<file path="src/rtl/hamming_link_ctrl.sv">
// Two-channel round-robin sequencer for the Hamming(12,8) encode / inject / decode datapath.
// One transaction at a time: grant + encode strobe, wait out decode latency, capture, done pulse.
module hamming_link_ctrl #(
  parameter int unsigned DEC_LAT = 2,
  parameter int unsigned POS_MAX = 11
) (
  input  logic       clk,
  input  logic       reset,
  input  logic       req0,
  input  logic       req1,
  input  logic [7:0] msg0,
  input  logic [7:0] msg1,
  input  logic       inj0,
  input  logic       inj1,
  output logic       gnt0,
  output logic       gnt1,
  output logic [7:0] enc_data,
  output logic       enc_strobe,
  output logic       inj_en,
  output logic [3:0] inj_pos,
  input  logic [7:0] dec_data,
  input  logic [3:0] dec_syndrome,
  output logic       done0,
  output logic       done1,
  output logic [7:0] rslt0,
  output logic [7:0] rslt1,
  output logic [3:0] synd0,
  output logic [3:0] synd1,
  output logic       err0,
  output logic       err1,
  output logic       busy
);

  localparam logic [3:0] LAT     = 4'(DEC_LAT);
  localparam logic [3:0] PMAX    = 4'(POS_MAX);
  localparam logic [4:0] ERR_THR = 5'(POS_MAX + 1);

  typedef enum logic [1:0] {
    ST_IDLE = 2'd0,
    ST_ENC  = 2'd1,
    ST_WAIT = 2'd2,
    ST_CAPT = 2'd3
  } state_t;

  state_t      state_reg;
  state_t      state_next;
  logic        ch_reg;
  logic        last_reg;
  logic [7:0]  msg_reg;
  logic        inj_reg;
  logic [3:0]  wait_reg;
  logic [3:0]  pos_reg;
  logic        win_ch;
  logic        start;
  logic        capture;

  logic [7:0]  rslt_reg [2];
  logic [3:0]  synd_reg [2];
  logic        err_reg  [2];

  // On a tie the channel not granted last wins; otherwise the sole requester.
  assign win_ch  = (req0 && req1) ? ~last_reg : req1;
  assign start   = (state_reg == ST_IDLE) && (req0 || req1);
  assign capture = (state_reg == ST_WAIT) && (wait_reg == 4'd1);

  always_ff @(posedge clk or negedge reset) begin
    if (!reset) begin
      state_reg <= ST_IDLE;
    end else begin
      state_reg <= state_next;
    end
  end

  always_comb begin
    state_next = state_reg;
    unique case (state_reg)
      ST_IDLE: if (req0 || req1) state_next = ST_ENC;
      ST_ENC:  state_next = ST_WAIT;
      ST_WAIT: if (wait_reg == 4'd1) state_next = ST_CAPT;
      ST_CAPT: state_next = ST_IDLE;
      default: state_next = ST_IDLE;
    endcase
  end

  always_comb begin
    gnt0       = 1'b0;
    gnt1       = 1'b0;
    enc_strobe = 1'b0;
    enc_data   = 8'd0;
    inj_en     = 1'b0;
    done0      = 1'b0;
    done1      = 1'b0;
    busy       = (state_reg != ST_IDLE);
    unique case (state_reg)
      ST_ENC: begin
        gnt0       = ~ch_reg;
        gnt1       = ch_reg;
        enc_strobe = 1'b1;
        enc_data   = msg_reg;
        inj_en     = inj_reg;
      end
      ST_CAPT: begin
        done0 = ~ch_reg;
        done1 = ch_reg;
      end
      default: ;
    endcase
  end

  assign inj_pos = pos_reg;

  // Transaction context: winner, message and injection request frozen at grant.
  always_ff @(posedge clk or negedge reset) begin
    if (!reset) begin
      ch_reg   <= 1'b0;
      last_reg <= 1'b1;
      msg_reg  <= 8'd0;
      inj_reg  <= 1'b0;
    end else if (start) begin
      ch_reg   <= win_ch;
      last_reg <= win_ch;
      msg_reg  <= win_ch ? msg1 : msg0;
      inj_reg  <= win_ch ? inj1 : inj0;
    end
  end

  always_ff @(posedge clk or negedge reset) begin
    if (!reset) begin
      wait_reg <= 4'd0;
    end else if (state_reg == ST_ENC) begin
      wait_reg <= LAT;
    end else if (state_reg == ST_WAIT) begin
      wait_reg <= wait_reg - 4'd1;
    end
  end

  // Injection position only moves after an encode that actually flipped a bit.
  always_ff @(posedge clk or negedge reset) begin
    if (!reset) begin
      pos_reg <= 4'd0;
    end else if ((state_reg == ST_ENC) && inj_reg) begin
      pos_reg <= (pos_reg >= PMAX) ? 4'd0 : pos_reg + 4'd1;
    end
  end

  genvar gi;
  generate
    for (gi = 0; gi < 2; gi++) begin : g_chan
      always_ff @(posedge clk or negedge reset) begin
        if (!reset) begin
          rslt_reg[gi] <= 8'd0;
          synd_reg[gi] <= 4'd0;
          err_reg[gi]  <= 1'b0;
        end else if (capture && (ch_reg == 1'(gi))) begin
          rslt_reg[gi] <= dec_data;
          synd_reg[gi] <= dec_syndrome;
          err_reg[gi]  <= ({1'b0, dec_syndrome} > ERR_THR);
        end
      end
    end
  endgenerate

  assign rslt0 = rslt_reg[0];
  assign rslt1 = rslt_reg[1];
  assign synd0 = synd_reg[0];
  assign synd1 = synd_reg[1];
  assign err0  = err_reg[0];
  assign err1  = err_reg[1];

endmodule

</file>
<file path="config.mk">
export PLATFORM = ihp-sg13g2
export DESIGN_NAME = hamming_link_ctrl
export DESIGN_NICKNAME = d
export VERILOG_FILES = /design/src/rtl/hamming_link_ctrl.sv
export SDC_FILE = /design/constraint.sdc
export NUM_CORES = 1
export LEC_CHECK = 0
export BUFFER_PORTS_ARGS = -buffer_cell sg13g2_buf_2
export CORE_MARGIN = 18
export CORE_UTILIZATION = 57
export CTS_BUF_LIST = sg13g2_buf_4
export DETAILED_ROUTE_END_ITERATION = 8
export PLACE_DENSITY = 0.95
export SYNTH_ARGS = -nofsm -noshare
export SYNTH_HDL_FRONTEND = slang
export SYNTH_SLANG_ARGS = --single-unit
</file>
<file path="constraint.sdc">
create_clock -name clk -period 3.45 [get_ports clk]
set_clock_uncertainty 0.15 [all_clocks]
set_input_delay 0.1725 -clock clk [delete_from_list [all_inputs] [get_ports clk]]
set_output_delay 0.1725 -clock clk [all_outputs]
set_load 0.02 [all_outputs]
</file>
# Yosys cells after proc, flatten, opt, wreduce, memory -nomap -nowiden
# Cells that the tools add are included.
# W data, S select, Z words.
op_classes:
  magnitude_cmp: 2
  n_bitwise: 2
  n_reduce_logical: 11
  muxes: 16
  add_sub_neg: 2
  n_eq_ne: 6
ops:
  columns: ["op", "n"]
  rows:
  - ["$mux W8", 2]
  - ["$mux W4", 3]
  - ["$mux W1", 8]
  - ["$pmux W2 S4", 1]
  - ["$logic_and A1 B1 Y1", 6]
  - ["$add A4 B1 Y4 const B", 1]
  - ["$eq A2 B2 Y1 const B", 2]
  - ["$eq A4 B1 Y1 const B", 1]
  - ["$ge A4 B4 Y1 const B", 1]
  - ["$gt A4 B4 Y1 const B", 1]
  - ["$mux W2", 2]
  - ["$reduce_bool A2 Y1", 2]
  - ["$sub A4 B1 Y4 const B", 1]
  - ["$eq A2 B1 Y1 const B", 1]
  - ["$logic_not A2 Y1", 1]
  - ["$ne A2 B1 Y1 const B", 1]
  - ["$ne A2 B2 Y1 const B", 1]
  - ["$not A1 Y1", 2]
  - ["$reduce_and A2 Y1", 1]
  - ["$logic_or A1 B1 Y1", 1]
totals:
  wordCells: 52
  reg_bits: 47
  output_inout_bits: 45

# Longest topological paths before layout
logic_depth:
  depth_word: 3
  ltp_mapped: 6
  depth_no_buf: 4

# Worst setup path after synthesis
# Ideal clock, no wire load.
synth_path:
  path_kind: "flip-flop to flip-flop"
  start: "register state_reg[0]"
  end: "register err_reg (netlist bit err0)"
  required_ps: 3178
  path_buffers: 3
  synth_period_minus_slack_ps: 1189
  t_arrival_ps: 917
  path_stages_with_launch: 7
  slack_ps: 2261
  path_cell_list: "dfrbpq_1 -> buf_8 -> nor4_2 -> and4_1 -> buf_8 -> buf_16 -> mux2_1"
synth_between:
  elab_chain_len: 3
synth_lines:
  columns: ["item", "line", "text"]
  rows:
  - ["from (decl)", "45", "state_t state_reg;"]
  - ["from (signal assigned)", "70", "state_reg <= state_next;"]
  - ["$eq A2 B2 Y1", "64", "assign capture = (state_reg == ST_WAIT) && (wait_reg == 4'd1);"]
  - ["$logic_and A1 B1 Y1", "64", null]
  - ["$logic_and A1 B1 Y1", "154", "end else if (capture && (ch_reg == 1'(gi))) begin"]
  - ["to (signal, indexed assignment)", "157", "err_reg[gi] <= ({1'b0, dec_syndrome} > ERR_THR);"]
  - ["to (decl)", "59", "logic err_reg [2];"]
# Every way passes these cells.
# A chain may end at the register's enable or synchronous reset.

# Final worst setup path
layout_path:
  start: "register state_reg[0]"
  end: "register msg_reg[2]"
layout_between:
  elab_chain_len: 2
layout_lines:
  columns: ["item", "line", "text"]
  rows:
  - ["$logic_not A2 Y1", "63", "assign start = (state_reg == ST_IDLE) && (req0 || req1);"]
  - ["$logic_and A1 B1 Y1", "63", null]
  - ["to (signal assigned)", "122", "msg_reg <= win_ch ? msg1 : msg0;"]
  - ["to (decl)", "49", "logic [7:0] msg_reg;"]
# Every way passes these cells.

==> flow_results.org <==
** Critical path
- Walking the worst path, the cells encountered are nor2_1, inv_1, buf_1, o21ai_1, nand3_1, dlygate4sd3_1.
- In this run the critical register-to-register path is launched from state_reg[0]$_DFFE_PN0P_.
- CP endpoint kind :: flip-flop
- Max incr delay on CP :: between 0.3 and 0.4 ns
- Required time worst endpoint :: 3.42 ns
- The critical path contains buffers and inverters numbering 3 combined.
- The kind of cell with the highest combined delay along the critical path is buffers and inverters.
- Maximum fanout along the worst path :: 8
- The worst register-to-register path has a setup slack of approximately 1.7 ns.
- CP max stage cell :: sg13g2_dlygate4sd3_1
- Launching element type of the critical path :: flip-flop
- For the worst flop-to-flop path, the logic depth is 6.
- The worst setup path is of the reg -> reg kind.
- Endpoint of the lowest-slack register-to-register path :: msg_reg[2]$_DFFE_PN0P_
- Arrival time at the worst endpoint :: 1.70 ns

** Clocking
- Hold repair after CTS inserted 28 buffers.
- Total CTS buffers :: 9
- Buffers added to address setup during post-CTS repair amount to 0.
- No sink is reached through more buffers than the 2 on the longest clock path.
- Counting every sink on the clock net gives 47.
- Clock network latency to the later pin of the worst-skew pair :: 0.23 ns
- In this run the clock root is driven by a sg13g2_buf_4.
- TritonCTS built the clock tree.
- Gates resized during post-CTS repair numbered 0.
- The clock tree synthesis step divided the H-tree into 3 levels.
- After clock tree synthesis, the clock-pin slew on the worst setup and hold paths is 0.05 ns.

** Drt
- Wirelength per Cell :: ~27 µm
- Residual DRC count :: 0
- Number of nets with antenna violations after detailed routing :: 0
- Drt initial violations :: about 160
- The first detailed-routing pass took 4 iterations.
- After detailed routing, the total wire length is 8641 µm.
- Vias post-DR :: 1922
- Via/cell ratio :: ~6

** Synth
- Sequential cells were found to cover a little under three fifths of the synthesized design area.
- Share of the synthesized area in the top cell type :: 56.65%
- The average instance in the mapped netlist occupies 20.63 µm².
- Cell type with the highest aggregate area in the netlist :: sg13g2_dfrbpq_1
- Synth warnings :: 1
- Counting every net in the synthesized netlist gives between 200 and 250.
- Number of standard cells after synthesis :: between 150 and 200
- Distinct cells, synth :: 29
- Register bit count reported by yosys :: 47
- Leading register cell type out of synthesis :: sg13g2_dfrbpq_1
- Summed instance area of the synthesized netlist :: 4064 µm²
- Top area cells in the synthesized netlist :: sg13g2_dfrbpq_1 57%, sg13g2_mux2_1 13%, sg13g2_nand4_1 5.1%

** GRT
- Largest net degree at the start of global routing :: 9
- Gr usage total :: 8.519%
- Initial antenna violation count :: 0
- Remaining global-route overflow :: 0
- The number of global-route vias before repair is about 1900.
- The first global-routing pass estimated 13340 µm of wire.

** Die
- Total die area :: roughly 15000 µm²
- Measured along the y axis, the die boundary spans roughly 120 µm.
- In this run the count of I/O pins placed on the die edge is 79.
- Row count :: 22
- Once the floorplan was initialized, standard cells occupied slightly below 60% of the core.
- The region available for standard cell placement spans ~7000 µm².
- From left edge to right edge, the die measures 120.4 µm.
- The flow inserted 0 tap cells.

** Pwr
- In this run the power density over the cells is ~410 nW/µm².
- Static leakage power :: 0.1511 µW
- The worst-case IR drop observed on VDD is between 4000 and 5000 µV.

** STA
- The max-slew violation total from the final report is 0.
- Headroom to the max-slew limit :: ~84%
- Count of final hold-check violations :: 0
- Highest attainable clock frequency :: roughly 580 MHz
- Final number of setup-violating endpoints :: 0
- Tmin final :: approximately 1.7 ns
- Hold slack final :: approximately 0.018 ns
- Setup repair after global routing left no endpoint under its margin.
- At the pin with the least slew margin, the transition time is just under 0.4 ns.
- Share of the cycle needed by the critical path after routing :: roughly 50%
- Final-layout setup total negative slack :: 0 ns
- Number of max-fanout violations in the final report :: 0

** Worst hold path
- Startpoint of the most critical hold path :: msg0[7]
- In this run the worst hold path is classified as in -> reg.
- Number of stages on the worst hold path :: 3
- Hold path endpoint :: msg_reg[7]$_DFFE_PN0P_

** Final layout
- Antenna Cells :: 0
- For this run, the post-layout net count is around 350.
- # fillers :: approximately 280
- From synthesis to final layout, the design area changed by 30.40%.
- Proportion of layout cells with a drive suffix above 1 :: between 20% and 30%

** Placement
- The congestion estimate from routability-driven global placement came to between 0.5 and 0.6.
- I/O Buffers :: 78
- Detailed placement ended at an HPWL of 6110 µm.

** Run
- Number of max-capacitance violations reported :: 0

** Run status
- Status :: finished clean
[final cells by class]
class,count,area (µm²),area share [%]
clock buffer,9,130.6,2.465
multi-input combinational,128,1493,28.18
inverter,5,27.22,0.5135
sequential,47,2302,43.44
timing repair buffer,129,1341,25.30
clock inverter,1,5.443,0.1027
[cells in the mapped netlist, types with 2 or more instances]
| cell type | number |
|---|---|
| sg13g2_nor2_1 | 4 |
| sg13g2_buf_16 | 2 |
| sg13g2_o21ai_1 | 22 |
| sg13g2_inv_1 | 5 |
| sg13g2_nand2_1 | 5 |
| sg13g2_buf_1 | 11 |
| sg13g2_dfrbpq_1 | 47 |
| sg13g2_nand2b_1 | 4 |
| sg13g2_buf_8 | 2 |
| sg13g2_and3_1 | 3 |
| sg13g2_a21oi_1 | 5 |
| sg13g2_a21o_1 | 2 |
| sg13g2_mux2_1 | 28 |
| sg13g2_nand4_1 | 19 |
| sg13g2_nand3_1 | 13 |
| sg13g2_nor2b_1 | 2 |
| sg13g2_nor4_1 | 2 |
| sg13g2_and2_1 | 10 |
[routing by layer]
metal   vias to the layer above  part of all wire [%]  wire (µm)  track usage [%]
Metal1                      990                     -          -                -
Metal2                      882                    54       4707            22.48
Metal3                       50                    42       3642            12.30
Metal4                        0                   3.4        291           0.6291
Metal5                        -                     0          0                0
[tightest hold or removal path, stage by stage]
cell and delay [ns]:
sg13g2_buf_2 0.06, sg13g2_nand4_1 0.04, sg13g2_nand3_1 0.08
[metrics by stage]
stage,setup WS (ns),power (µW),instance area [µm²],std cells,util (%)
floorplan,2.261,1632,4064,197,-
detailed placement,1.942,1882,4690,280,67.14
CTS,1.746,2166,5284,318,75.64
global placement,1.992,1858,4690,280,67.14
global route,1.549,2277,5300,319,75.87
finish,1.713,2162,5300,319,75.87
[how the worst max path moves through the flow]
stage                             startpoint  cells past startpoint  slack (ns)                      to
floorplan           state_reg[0]$_DFFE_PN0P_                      6        2.26        err0$_DFFE_PN0P_
global placement     wait_reg[1]$_DFFE_PN0P_                      4        1.99    rslt1[2]$_DFFE_PN0P_
detailed placement   wait_reg[1]$_DFFE_PN0P_                      4        1.94    rslt1[5]$_DFFE_PN0P_
CTS                 state_reg[0]$_DFFE_PN0P_                      6        1.75  msg_reg[2]$_DFFE_PN0P_
global route        state_reg[0]$_DFFE_PN0P_                      6        1.55  msg_reg[6]$_DFFE_PN0P_
finish              state_reg[0]$_DFFE_PN0P_                      6        1.71  msg_reg[2]$_DFFE_PN0P_
[where the power goes]
group / internal, µW / switching (µW) / total [µW]
Clock: 96.6 / 109 / 206
Combinational: 377 / 379 / 755
Sequential: 1090 / 111 / 1200
[logic make-up after synthesis]
group,Yosys count,share of synthesized area [%]
flip-flops,47,56.65
AO/OA/AOI/OAI,30,6.919
buffers and inverters,22,6.607
multiplexers,28,12.50
AND/OR/NAND/NOR,68,16.61
XOR/XNOR,2,0.7143
[layout by cell type, fill, tap and decap left out, drive strengths merged, types with 4 or more instances in the layout]
master / count
nand3: 13
nand2b: 4
dfrbpq: 47
buf: 109
o21ai: 22
mux2: 28
a21oi: 5
dlygate4sd3: 29
nand2: 5
nor2: 4
nand4: 19
and2: 10
inv: 6
No activity file was read; power rests on OpenSTA's default activity.
